===== config.mk =====
export PLATFORM = ihp-sg13g2
export DESIGN_NAME = site_mutation_scheduler
export DESIGN_NICKNAME = d
export VERILOG_FILES = /design/src/rtl/site_mutation_scheduler.sv
export SDC_FILE = /design/constraint.sdc
export NUM_CORES = 1
export LEC_CHECK = 0
export BUFFER_PORTS_ARGS = -buffer_cell sg13g2_buf_2
export CAP_MARGIN = 5
export CORE_MARGIN = 18
export CORE_UTILIZATION = 30
export CTS_BUF_LIST = sg13g2_buf_8 sg13g2_buf_16
export DETAILED_ROUTE_END_ITERATION = 7
export SYNTH_ARGS = -nofsm -noshare
export SYNTH_HDL_FRONTEND = slang
export SYNTH_SLANG_ARGS = --single-unit

===== constraint.sdc =====
create_clock -name clk -period 8.6 [get_ports clk]
set_input_delay 0.86 -clock clk [delete_from_list [all_inputs] [get_ports clk]]
set_output_delay 0.86 -clock clk [all_outputs]
set_load 0.02 [all_outputs]

===== src/rtl/site_mutation_scheduler.sv =====
// Per-site nucleotide substitution for one branch: one random draw per site, child sampled from the P row of the parent base.
// Two cycles per site (FETCH, SAMPLE) plus one DONE cycle; an rnd_valid stall holds the FETCH state.
module site_mutation_scheduler #(
  parameter int NUM_SITES = 16,
  parameter int SITE_W    = 4,
  parameter int PROB_W    = 10
) (
  input  logic                   clk,
  input  logic                   reset,
  input  logic                   start,
  input  logic [2*NUM_SITES-1:0] parent_seq,
  input  logic [16*PROB_W-1:0]   matrix_P,
  input  logic [PROB_W-1:0]      rnd,
  input  logic                   rnd_valid,
  output logic                   rnd_ready,
  output logic                   busy,
  output logic [SITE_W-1:0]      site_idx,
  output logic [2*NUM_SITES-1:0] child_seq,
  output logic                   done
);

  localparam int SEQ_W = 2 * NUM_SITES;
  localparam int MAT_W = 16 * PROB_W;
  localparam int CUM_W = PROB_W + 2;
  localparam logic [SITE_W-1:0] LAST_SITE = SITE_W'(NUM_SITES - 1);

  typedef enum logic [1:0] {IDLE, FETCH, SAMPLE, DONE} state_t;

  state_t             state_q, state_d;
  logic [SEQ_W-1:0]   parent_q, parent_d;
  logic [MAT_W-1:0]   mat_q, mat_d;
  logic [PROB_W-1:0]  rnd_q, rnd_d;
  logic [SITE_W-1:0]  site_q, site_d;
  logic [SEQ_W-1:0]   child_q, child_d;

  logic [SITE_W:0]    bit_base;
  logic [1:0]         parent_nuc;
  logic [PROB_W-1:0]  p0, p1, p2;
  logic [CUM_W-1:0]   c0, c1, c2, rnd_ext;
  logic [1:0]         child_nuc;

  always_ff @(posedge clk) begin
    if (reset) begin
      state_q  <= IDLE;
      parent_q <= '0;
      mat_q    <= '0;
      rnd_q    <= '0;
      site_q   <= '0;
      child_q  <= '0;
    end else begin
      state_q  <= state_d;
      parent_q <= parent_d;
      mat_q    <= mat_d;
      rnd_q    <= rnd_d;
      site_q   <= site_d;
      child_q  <= child_d;
    end
  end

  // Row of the latched matrix selected by the parent base at the current site.
  always_comb begin
    bit_base   = {site_q, 1'b0};
    parent_nuc = parent_q[bit_base +: 2];
    p0 = '0;
    p1 = '0;
    p2 = '0;
    for (int r = 0; r < 4; r++) begin
      if (parent_nuc == 2'(r)) begin
        p0 = mat_q[(4*r+0)*PROB_W +: PROB_W];
        p1 = mat_q[(4*r+1)*PROB_W +: PROB_W];
        p2 = mat_q[(4*r+2)*PROB_W +: PROB_W];
      end
    end
    c0      = {2'b00, p0};
    c1      = c0 + {2'b00, p1};
    c2      = c1 + {2'b00, p2};
    rnd_ext = {2'b00, rnd_q};
    if (rnd_ext < c0)      child_nuc = 2'd0;
    else if (rnd_ext < c1) child_nuc = 2'd1;
    else if (rnd_ext < c2) child_nuc = 2'd2;
    else                   child_nuc = 2'd3;
  end

  always_comb begin
    state_d  = state_q;
    parent_d = parent_q;
    mat_d    = mat_q;
    rnd_d    = rnd_q;
    site_d   = site_q;
    child_d  = child_q;
    unique case (state_q)
      IDLE: begin
        if (start) begin
          parent_d = parent_seq;
          mat_d    = matrix_P;
          site_d   = '0;
          child_d  = '0;
          state_d  = FETCH;
        end
      end
      FETCH: begin
        if (rnd_valid) begin
          rnd_d   = rnd;
          state_d = SAMPLE;
        end
      end
      SAMPLE: begin
        child_d[bit_base +: 2] = child_nuc;
        if (site_q == LAST_SITE) begin
          state_d = DONE;
        end else begin
          site_d  = site_q + SITE_W'(1);
          state_d = FETCH;
        end
      end
      DONE: begin
        site_d  = '0;
        state_d = IDLE;
      end
      default: state_d = IDLE;
    endcase
  end

  assign rnd_ready = (state_q == FETCH);
  assign busy      = (state_q != IDLE);
  assign done      = (state_q == DONE);
  assign site_idx  = site_q;
  assign child_seq = child_q;

endmodule

# After elaboration in Yosys (flattened, before gate mapping)
# Index checks and enable logic that the tools add are counted.
# op_classes
addsub,4
multipliers,0
div,0
magnitude_cmp,3
n_eq_ne,10
shift,3
muxes,25
n_bitwise,0
n_reduce_logical,10
# op_table
operator,n
two-way mux 10 bit,12
case mux 32 bit (2 select lines),1
bitwise mux 32 bit,1
two-way mux 32 bit,1
variable shift 2 x 7 -> 32 bit (first input constant),1
variable part select 2 x 7 -> 32 bit,1
variable part select 32 x 6 -> 2 bit,1
adder 11 x 10 -> 12 bit,1
less-than comparator 10 x 12 -> 1 bit,1
case mux 4 bit (3 select lines),1
adder 10 x 10 -> 11 bit,1
less-than comparator 10 x 11 -> 1 bit,1
less-than comparator 10 bit,1
two-way mux 2 bit,5
equality test 2 bit (second input constant),4
two-way mux 4 bit,2
case mux 2 bit (4 select lines),1
AND reduction 2 bit,4
negator 5 -> 7 bit,1
!= test 2 bit (second input constant),3
adder 4 x 1 -> 4 bit (second input constant),1
equality test 2 x 1 -> 1 bit (second input constant),2
equality test 4 bit (second input constant),1
zero test 2 bit,2
4 further kinds,5
# word_totals
register_bits,230
latchBits,0
mem_bits_rw,0
mem_bits_ro,0
in_bits,206
output_inout_bits,39
memories,0

# Logic depth before layout (Yosys ltp)
# Gate-level depths: netlist (run 1).
# depth
ltp_word,15
depth_mapped,27
mapped_depth_nobuf,18

# Least setup slack after synthesis (run 1)
# No wires, ideal clock.
# synth_path
path_kind,flip-flop to flip-flop
from,"register site_q[1], in the netlist site_idx[1]"
to,"register child_q[20], in the netlist child_seq[20]"
arrival_ns,3.271
required_time_ns,8.478
slack_ns,5.207
path_stages_with_launch,26
n_path_buf,7
synth_period_minus_slack_ns,3.393
cell_sequence,dfrbpq_1 buf_8 mux2_1 mux4_1 mux2_1 buf_8 buf_16 mux4_1 buf_1 o21ai_1 a21o_1 a221oi_1 or2_1 nand3_1 a21o_1 buf_2 a221oi_1 a21o_2 nand3_1 a21oi_1 mux2_1 a22oi_1 o21ai_1 buf_4 buf_8 mux2_1
# synth_via
elab_chain_len,15
word_cells_on_any_way,30
classes_between,add/sub: 3; order compare: 3; eq/ne: 3; shift: 3; mux: 17; reduce/logical: 1
# synth_rtl
element,line,source
"start, declared",33,"logic [SITE_W-1:0] site_q, site_d;"
"start signal, assigned",55,site_q <= site_d;
variable part select 32 x 6 -> 2 bit,63,parent_nuc = parent_q[bit_base +: 2];
zero test 2 bit,68,if (parent_nuc == 2'(r)) begin
two-way mux 10 bit (4 in a row),68,
adder 10 x 10 -> 11 bit,75,"c1 = c0 + {2'b00, p1};"
adder 11 x 10 -> 12 bit,76,"c2 = c1 + {2'b00, p2};"
less-than comparator 10 x 12 -> 1 bit,80,else if (rnd_ext < c2) child_nuc = 2'd2;
two-way mux 1 bit,80,
two-way mux 2 bit,79,else if (rnd_ext < c1) child_nuc = 2'd1;
two-way mux 2 bit,78,if (rnd_ext < c0) child_nuc = 2'd0;
variable part select 2 x 7 -> 32 bit,108,child_d[bit_base +: 2] = child_nuc;
bitwise mux 32 bit *,108,
case mux 32 bit (2 select lines) *,91,unique case (state_q)
"end signal, assigned",56,child_q <= child_d;
"end, declared",34,"logic [SEQ_W-1:0] child_q, child_d;"
# Mark *: on every way between the ends. The rest lies on a longest branch, timed or not.
# A chain may end at the register's enable or synchronous reset.

# Worst setup path after layout (run 1)
# layout_path
from,"register site_q[2], in the netlist site_idx[2]"
to,"register child_q[26], in the netlist child_seq[26]"
# The elaborated chain is that of the path after synthesis.

==> results.ini, run 1 <==
[setup_path]
critical_path_required_ns = 8.86
r2r-end = child_seq[26]
cp_slowest_cell = mux4_1
critPathMaxStageDelay_ns = 0.41
path_class = flop to flop
cp_cell_sequence = buf_1 -> mux2_1 -> mux4_1 -> mux2_1 -> buf_1 -> mux4_1 -> and2_1 -> nand4_1 -> nand3_1 -> buf_1 -> a21o_1 -> a221oi_1 -> o21ai_1 -> a221oi_1 -> a21o_2 -> xnor2_1 -> nor3_1 -> o21ai_1 -> nand3_1 -> o21ai_1 -> buf_1 -> buf_1 -> mux2_1
reg2reg_setup_slack_ns = 3.61
critPathTopFamily = compound AO/OA/AOI/OAI gates
crit_path_start = site_idx[2]
worst_setup_path_start_kind = flop
crit_top_cell = buf_1
critPathArrivalTime_ns = 5.25
path_buf_inv = 5
cp_max_fo = 8
cp-end-kind = flop
reg2reg_from = site_idx[2]
r2r_cells = 23

[cts]
cts_tree = built
cts_buffers = 49
cts_setup_buffers = 0
postCtsHoldBufs = 0
clkLatencyLatePin_ns = 0.38
path_clk_slew_ns = 0.03
root_buffer = buf_8
htree_levels = 5
clock_path_buffers = 3
cts_sinks = 200
cts_resized = 0

[detailed_routing]
drc = 0
firstDrtPassIters = 4
wl_per_cell_um = 27.3
vias = 9789
wirelength_metal2_mm = 26.2
metal3_length_mm = 20.5
routed_wl_mm = 47.4
viasPerCell = 5.64
metal4_wirelength_um = 682
top_layer = Metal4
drtAntennaViolNets = 0
drt_iter0_drc = 494

[outcome]
status = finished with violations
violations = max-fanout violations

[timing]
min_period_ns = 4.99
fin_ws_ns = 3.61
setup-tns-final_ns = 0
clock_skew_ns = 0.0136
post-route-period-util_pct = 58.0
drv_slew = 0
holdWs_ns = 0.297
timing.max_slew.rel_slack_pct = 83.7
max_clock_freq_mhz = 200
drv_fanout = 1
hold_viol_final = 0
setup_viol = 0
worst_pin_slew_ns = 0.410
rsz0062_at_grt = false

[layout]
final_design_area_no_fill_um2 = 25300
fill_cells = 4372
fin_util_pct = 37.1
drive_gt1_share_pct = 14.8
area.growth.synth_to_final_pct = 22.9
nets = 1935
finalNonFillerCells = 1735
n_antenna_cell = 0

[pwr]
vdd_drop_max_uv = 1510
leakage_nw = 2790
p_total_mw = 2.47
powerDensity_nw_per_um2 = 97.7

[global_route]
antenna_found_initial = 0
grt_util_all_layers_pct = 6.98
grt_overflow = 0
grt_start_max_net_pins = 17
grt_first_pass_wirelength_mm = 72.0
grt_pass1_vias = 10200

[min_path]
hold-path-endpoint = mat_q[27]
hold-path-cell-count = 2
hold_class = flop to flop
min_from = mat_q[27]

[die]
rows = 69
die_w_um = 298
core_um2 = 68100
io_pins = 245
initial_core_util_pct = 30.2
n_tap_cell = 0
dieArea_um2 = 88700
die_y_um = 298

[yosys]
ys_seq_elements = 200
ys_types = 35
synthCells = 1269
yosysWarnings = 1
synth_area_per_cell_um2 = 16.2
netlist_area_um2 = 20600
ys_seq_area_share_pct = 47.7

[placed_design]
pre_cts_slack_ns = 3.63
dp.cells = 1678
place_area_um2 = 23700
dpl.hpwl_mm = 39.5
globalplace.congestion = 0.524
place.port_buffers = 204

[job]
cap_violations = 0

## cell families after synthesis
group	count (synthesis)	synth area share (%)
compound gates	292	13.7
xor+xnor	42	2.97
buf+inv	128	5.11
flops	200	47.7
mux	75	10.2
other cells	1	0.0353
simple gates	531	20.3
## tightest hold or removal path, cell delays in order (launching register included)
cell and delay [ns]:
dfrbpq_1 0.17, nand2_1 0.04, a21oi_1 0.05
## placed cells by master (no fill, tap or decap), drive strengths merged, types with 9 or more instances in the layout
cell	netlist	layout
a21o	17	17
nand2	357	357
mux2	38	38
o21ai	56	56
nor2	41	41
mux4	37	37
a21oi	197	197
nand3b	9	9
a221oi	14	14
or2	9	9
dfrbpq	200	200
buf	98	357
xnor2	29	29
inv	30	38
nor2b	10	10
nand2b	11	11
and2	43	43
xor2	13	13
nor3	15	15
tiehi	1	200
nand3	22	22
## layout make-up
type                       instances  area, um^2  share of cell area [%]
sequential                       200        9800                    38.8
clock buffer                      49        1500                    5.95
clock inverter                     8        43.5                   0.172
tie                              200        1450                    5.75
inverter                          30         163                   0.646
timing repair buffer             308        2610                    10.3
multi-input combinational        940        9700                    38.4
## where the power goes
group | internal [mW] | total (mW) | switching, mW
Combinational | 0.118 | 0.282 | 0.164
Sequential | 1.32 | 1.33 | 0.0179
Clock | 0.556 | 0.852 | 0.294
Total | 1.99 | 2.47 | 0.476
## synthesized netlist by cell type, drive strengths merged
cell type	n	area (um^2)
a21o	17	218
a21oi	197	1790
a221oi	14	203
a22oi	8	86.8
and2	43	390
and3	3	38.1
and4	1	14.5
buf	98	887
dfrbpq	200	9800
inv	30	163
mux2	38	689
mux4	37	1410
nand2	357	2590
nand2b	11	99.8
nand3	22	200
nand3b	9	114
nand4	6	65.3
nor2	41	298
nor2b	10	90.7
nor3	15	143
nor4	3	43.5
o21ai	56	508
or2	9	81.6
or3	1	12.7
tiehi	1	7.26
xnor2	29	421
xor2	13	189
## sequential cells by signal, summed over array words and instances, names as in the netlist
| register | cells |
|---|---|
| child_seq | 32 |
| mat_q | 120 |
| parent_q | 32 |
| rnd_q | 10 |
| site_idx | 4 |
| state_q | 2 |
## worst max-delay path by stage
stage,endpoint,depth (start not counted)
6_report,child_seq[26],23
3_3_place_gp,child_seq[14],23
3_5_place_dp,child_seq[26],23
4_1_cts,child_seq[26],23
5_1_grt,child_seq[26],23
2_1_floorplan,child_seq[20],25
## layer usage
layer	GRT usage, %	up-vias
Metal1	-	5232
Metal4	0	0
Metal3	10.9	137
Metal5	0	-
Metal2	17.7	4420
Power figures use the tool's default switching activity.
==> run 2, diff against run 1 <==
Clock period 8.6 ns to 4.7 ns, I/O delays scaled along.
==> run 2 against run 1 <==
Against the previous run:
- final cell count grew 0.40%
- first-iteration DRC count shrank 2.8%
- sequential power grew 83%
- wire length shrank 0.52%
- the run still ends with max-fanout violations unresolved
- utilization grew 0.11 points
- clock power grew 82%
- count of clock-buffer cells in the layout is the same
- clock skew shrank 0.0065 ns
- power grew 83%
- sequential share of layout area shrank 0.11 points
==> results.ini, run 2 (synthesis gave the netlist of run 1 again) <==
[timing]
clock_skew_ns = 0.00703  ; -0.00652 ns
hold_viol_final = 0  ; unchanged
rsz0062_at_grt = false
setup-tns-final_ns = 0  ; unchanged
post-route-period-util_pct = 92.4  ; +34 points
drv_fanout = 1  ; unchanged
min_period_ns = 4.34  ; -0.651 ns
max_clock_freq_mhz = 230  ; +15%
drv_slew = 0  ; unchanged
setup_viol = 0  ; unchanged
timing.max_slew.rel_slack_pct = 83.5  ; -0.11 points
worst_pin_slew_ns = 0.413  ; +0.00282 ns
holdWs_ns = 0.261  ; -0.0366 ns

[setup_path]
cp_cell_sequence = buf_1 -> mux4_1 -> mux2_1 -> mux2_1 -> mux4_1 -> and2_1 -> nand4_1 -> nand3_1 -> buf_1 -> a221oi_1 -> nor3_1 -> xnor2_1 -> or2_1 -> a21o_1 -> a221oi_1 -> a22oi_1 -> a21oi_1 -> nand3_1 -> o21ai_1 -> buf_1 -> mux2_1
r2r-end = child_seq[24]
worst-path-stages = 21  ; -8.7%
r2r_cells = 21  ; -8.7%
cp_slowest_cell = dfrbpq_1
critical_path_required_ns = 4.96  ; -3.90 ns
path_buf_inv = 3  ; -2
cp-end-kind = flop
reg2reg_from = site_idx[2]
cp_max_fo = 8  ; unchanged
critPathMaxStageDelay_ns = 0.31  ; -0.10 ns
path_class = flop to flop
critPathTopFamily = multiplexers
crit_path_end = child_seq[24]
worst_setup_path_start_kind = flop
reg2reg_setup_slack_ns = 0.36  ; -3.25 ns
crit_path_start = site_idx[2]
critPathArrivalTime_ns = 4.60  ; -0.65 ns

[detailed_routing]
drtAntennaViolNets = 0  ; unchanged
vias = 9807  ; +0.18%
drc = 0  ; unchanged
viasPerCell = 5.63  ; -0.22%
metal4_wirelength_mm = 1.11  ; +63%
metal3_length_mm = 20.4  ; -0.19%
wirelength_metal2_mm = 25.6  ; -2.5%
wl_per_cell_um = 27.1  ; -0.92%
routed_wl_mm = 47.2  ; -0.52%
firstDrtPassIters = 5  ; +1
drt_iter0_drc = 480  ; -2.8%

[global_route]
grt_first_pass_wirelength_mm = 71.4  ; -0.87%
grt_pass1_vias = 10200  ; -0.049%
grt_util_all_layers_pct = 6.94  ; -0.042 points
grt_overflow = 0  ; unchanged
antenna_found_initial = 0  ; unchanged
grt_start_max_net_pins = 17  ; unchanged

[cts]
cts_sinks = 200  ; unchanged
htree_levels = 5  ; unchanged
cts_buffers = 49  ; unchanged
path_clk_slew_ns = 0.03  ; about the same
clock_path_buffers = 3  ; unchanged
clkLatencyLatePin_ns = 0.38  ; about the same
cts_tree = built
root_buffer = buf_8
postCtsHoldBufs = 0  ; unchanged

[outcome]
violations = max-fanout violations
status = finished with violations

[die]
dieArea_um2 = 88700  ; unchanged
initial_core_util_pct = 30.2  ; unchanged
die_w_um = 298  ; unchanged
n_tap_cell = 0  ; unchanged
die_y_um = 298  ; unchanged
core_um2 = 68100  ; unchanged
rows = 69  ; unchanged
io_pins = 245  ; unchanged

[layout]
largest_reg_flops = 120  ; unchanged
top_register = mat_q
final_design_area_no_fill_um2 = 25300  ; +0.29%
nets = 1941  ; +0.31%
multi_input_area_um2 = 9700  ; unchanged
area.growth.synth_to_final_pct = 23.3
sequential_cell_area_um2 = 9800  ; unchanged
drive_gt1_share_pct = 15.1  ; +0.29 points
layout_common_cells = nand2_1 (357), buf_2 (209), dfrbpq_1 (200), tiehi (200), a21oi_1 (196)
fill_cells = 4357  ; -0.34%
final_common_cell = nand2_1

[placed_design]
place.port_buffers = 204  ; unchanged
globalplace.congestion = 0.529  ; +0.95%
dpl.hpwl_mm = 39.0  ; -1.1%
place_area_um2 = 23700  ; about the same

[pwr]
p_total_mw = 4.51  ; +83%
vdd_drop_max_uv = 3750  ; +150%
leakage_nw = 2790  ; about the same
powerDensity_nw_per_um2 = 178  ; +82%

[min_path]
hold_class = input port to flop

[job]
cap_violations = 0  ; unchanged

run 2: changes by cell type in the layout (fill, tap and decap cells not counted):
| cell | before | now |
|---|---|---|
| buf_8 | 33 | 34 |
| antennanp | 0 | 1 |
| buf_2 | 204 | 209 |
run 2: metal layers:
layer | vias up | global-route usage, % | share of wire, %
Metal1 | 5241 | - | -
Metal2 | 4429 | 17.3 | 54
Metal3 | 135 | 10.8 | 43
Metal4 | 2 | 0.304 | 2.4
Metal5 | - | 0 | 0.017
run 2: repair_timing:
item                                    4_1_cts  5_1_grt
setup buffers                                 0        5
endpoints found under the setup margin        0       16
resized for setup                             0        1
run 2: tightest hold or removal path: cells and delay by family:
| kind | cells | cell delay, ns |
|---|---|---|
| compound gates | 1 | 0.05 |
| simple gates | 1 | 0.03 |
| buf+inv | 1 | 0.06 |
run 2: worst min path at each step:
stage | start | end | slack, ns | cells after the start
floorplan | mat_q[100] | mat_q[100] | 0.28 | 2
global placement | mat_q[60] | mat_q[60] | 0.29 | 2
detailed placement | mat_q[19] | mat_q[19] | 0.29 | 2
CTS | matrix_P[17] | mat_q[17] | 0.21 | 3
global route | parent_seq[22] | parent_q[22] | 0.22 | 3
finish | matrix_P[5] | mat_q[5] | 0.26 | 3
run 2: cell type report:
class	count	area share, %
sequential	200	38.7
multi-input combinational	940	38.3
timing repair buffer	314	10.6
clock buffer	49	5.94
tie	200	5.73
inverter	30	0.644
clock inverter	8	0.172
antenna	1	0.0215
run 2: metrics by stage:
| step | util, % | worst slack (ns) | std cells |
|---|---|---|---|
| final | 37.2 | 0.359 | 1742 |
| after global routing | 37.2 | 0.00152 | 1741 |
| after CTS | 37.1 | 0.247 | 1736 |
| after detailed placement | 34.8 | 0.277 | 1679 |
| after global placement | 34.8 | 0.354 | 1679 |
| after floorplan | - | 1.31 | 1468 |
run 2: power breakdown:
part	switching [mW]	internal, mW
Clock	0.535	1.02
Combinational	0.301	0.219
Sequential	0.0324	2.41
Total	0.869	3.64
==> run 3, diff against run 2 <==
Settings changed: CORE_UTILIZATION 30 to 50, PLACE_DENSITY set to 0.74.
==> run 3 against run 2 <==
Against the previous run:
- final cell count grew 0.17%
- wire length shrank 7.7%
- the flow still finishes with violations (max-fanout violations)
- largest cell class unchanged
- via count grew 0.76%
- critical path type unchanged
- power shrank 0.58%
- clock skew grew 0.0072 ns
- fmax grew 2.5%
- highest routed layer unchanged
- cell area is essentially flat
- non-clock buffer count grew 4
- sequential share of layout area is essentially flat
==> results.ini, run 3 (synthesis gave the netlist of run 1 again) <==
[detailed_routing]
viasPerCell = 5.66  ; +0.59%
routed_wl_mm = 43.5  ; -7.7%
wl_per_cell_um = 24.9  ; -7.8%
drc = 0  ; unchanged
drt_iter0_drc = 480  ; unchanged
drtAntennaViolNets = 0  ; unchanged
metal4_wirelength_mm = 1.21  ; +9.3%
metal3_length_mm = 18.9  ; -7.4%
wirelength_metal2_mm = 23.4  ; -8.7%
firstDrtPassIters = 5  ; unchanged
vias = 9882  ; +0.76%

[timing]
hold_viol_final = 0  ; unchanged
setup_viol = 0  ; unchanged
post-route-period-util_pct = 90.1  ; -2.3 points
worst_pin_slew_ns = 0.445  ; +0.0322 ns
drv_slew = 0  ; unchanged
max_clock_freq_mhz = 236  ; +2.5%
drv_fanout = 1  ; unchanged
min_period_ns = 4.24  ; -0.106 ns
timing.max_slew.rel_slack_pct = 82.3  ; -1.3 points
clock_skew_ns = 0.0142  ; +0.00720 ns
holdWs_ns = 0.265  ; +0.00412 ns

[layout]
nets = 1945  ; +0.21%
top_register = mat_q
final_common_cell = nand2_1
multi_input_area_um2 = 9700  ; unchanged
fin_util_pct = 62.6  ; +25 points
sequential_cell_area_um2 = 9800  ; unchanged
area.growth.synth_to_final_pct = 23.3  ; about the same
largest_reg_flops = 120  ; unchanged
drive_gt1_share_pct = 15.1  ; -0.035 points
layout_common_cells = nand2_1 (357), buf_2 (210), dfrbpq_1 (200), tiehi (200), a21oi_1 (196)
n_antenna_cell = 0  ; -1
fill_cells = 2133  ; -51%

[global_route]
grt_first_pass_wirelength_mm = 68.0  ; -4.7%
grt_util_all_layers_pct = 10.0  ; +3.1 points
antenna_found_initial = 0  ; unchanged
grt_pass1_vias = 10300  ; +0.86%
grt_start_max_net_pins = 17  ; unchanged
grt_overflow = 0  ; unchanged

[setup_path]
critical_path_required_ns = 4.96  ; about the same
path_class = flop to flop
worst_setup_path_start_kind = flop
cp_max_fo = 8  ; unchanged
cp-end-kind = flop
critPathArrivalTime_ns = 4.49  ; -0.11 ns

[pwr]
switching_share_pct = 18.8  ; -0.42 points
powerDensity_nw_per_um2 = 177  ; -0.62%
vdd_drop_max_uv = 5050  ; +35%
switchingPower_mw = 0.845  ; -2.8%
intPower_mw = 3.64  ; about the same
combPwrFrac_pct = 11.5  ; about the same
pwr-share-clk_pct = 34.2  ; -0.2 points
p_seq_share_pct = 54.4  ; +0.3 points
leakage_nw = 1070  ; -62%

[placed_design]
globalplace.congestion = 0.549  ; +3.8%
dpl.hpwl_mm = 35.7  ; -8.7%
place.port_buffers = 204  ; unchanged

[cts]
cts_buffers = 49  ; unchanged
clkLatencyLatePin_ns = 0.38  ; about the same
clock_path_buffers = 3  ; unchanged
htree_levels = 5  ; unchanged
root_buffer = buf_8
cts_tree = built
cts_sinks = 200  ; unchanged
path_clk_slew_ns = 0.03  ; about the same
postCtsHoldBufs = 0  ; unchanged

[job]
cap_violations = 0  ; unchanged

[die]
die_w_um = 239  ; -20%
rows = 53  ; -23%
dieArea_um2 = 57000  ; -36%
core_um2 = 40500  ; -41%
io_pins = 245  ; unchanged
n_tap_cell = 0  ; unchanged
initial_core_util_pct = 50.8  ; +21 points
die_y_um = 239  ; -20%

[outcome]
violations = max-fanout violations
status = finished with violations

[min_path]
hold_class = input port to flop

-- run 3: changes by cell type in the layout (fill, tap and decap cells not counted) --
cell	change
buf_1	+4
antennanp	-1
buf_2	+1
buf_8	-1
-- run 3: final cells by class --
class	instances	area share (%)
inverter	30	0.644
tie	200	5.73
clock buffer	49	5.93
sequential	200	38.7
clock inverter	8	0.172
timing repair buffer	318	10.6
multi-input combinational	940	38.3
-- run 3: final timing paths --
path | start | endpoint | slack, ns | cells past startpoint
min reg2reg | mat_q[86] | mat_q[86] | 0.30 | 2
max | site_idx[1] | child_seq[2] | 0.46 | 22
max reg2reg | site_idx[1] | child_seq[2] | 0.46 | 22
min | parent_seq[5] | parent_q[5] | 0.26 | 3
-- run 3: worst max-delay path, cell delays in order, from the launching register on --
cell and delay (ns):
dfrbpq_1 0.26, buf_1 0.26, mux4_1 0.19, mux2_1 0.29, buf_2 0.21, buf_2 0.21, mux2_1 0.21, xnor2_1 0.10
mux2_1 0.21, nor3_1 0.26, a221oi_1 0.18, nor3_1 0.19, xnor2_1 0.10, buf_2 0.11, or2_1 0.13, a21o_1 0.14
a221oi_1 0.18, a22oi_1 0.11, a21oi_1 0.13, nand3_1 0.10, o21ai_1 0.19, buf_1 0.23, mux2_1 0.14
-- run 3: metrics by stage --
| step | std cells | setup TNS [ns] | setup WS, ns | power (mW) | cell area, um^2 |
|---|---|---|---|---|---|
| 3_5_place_dp | 1681 | 0 | 0.338 | 2.97 | 23700 |
| 5_1_grt | 1745 | -0.0150 | -0.00656 | 4.65 | 25300 |
| 2_1_floorplan | 1468 | 0 | 1.31 | 2.82 | 22000 |
| 6_report | 1745 | 0 | 0.465 | 4.49 | 25300 |
| 4_1_cts | 1738 | 0 | 0.298 | 4.50 | 25300 |
| 3_3_place_gp | 1681 | 0 | 0.434 | 2.95 | 23700 |
-- run 3: what timing repair did --
action | in CTS | in global routing
resized for setup | 0 | 0
setup endpoints to repair | 0 | 16
setup buffers | 0 | 7
-- run 3: routing by layer --
layer   vias up  GRT usage [%]  share of wire [%]
Metal2     4413           25.1                 54
Metal4        2         0.0682                2.8
Metal1     5253              -                  -
Metal3      214           15.9                 44
Metal5        -              0              0.014
-- run 3: power by group through the flow --
stage               clock network, mW  registers, mW  logic, mW
global placement                    0           2.46      0.494
CTS                              1.55           2.44      0.507
global route                     1.63           2.44      0.572
floorplan                           0           2.45      0.372
finish                           1.53           2.44      0.515
detailed placement                  0           2.46      0.504
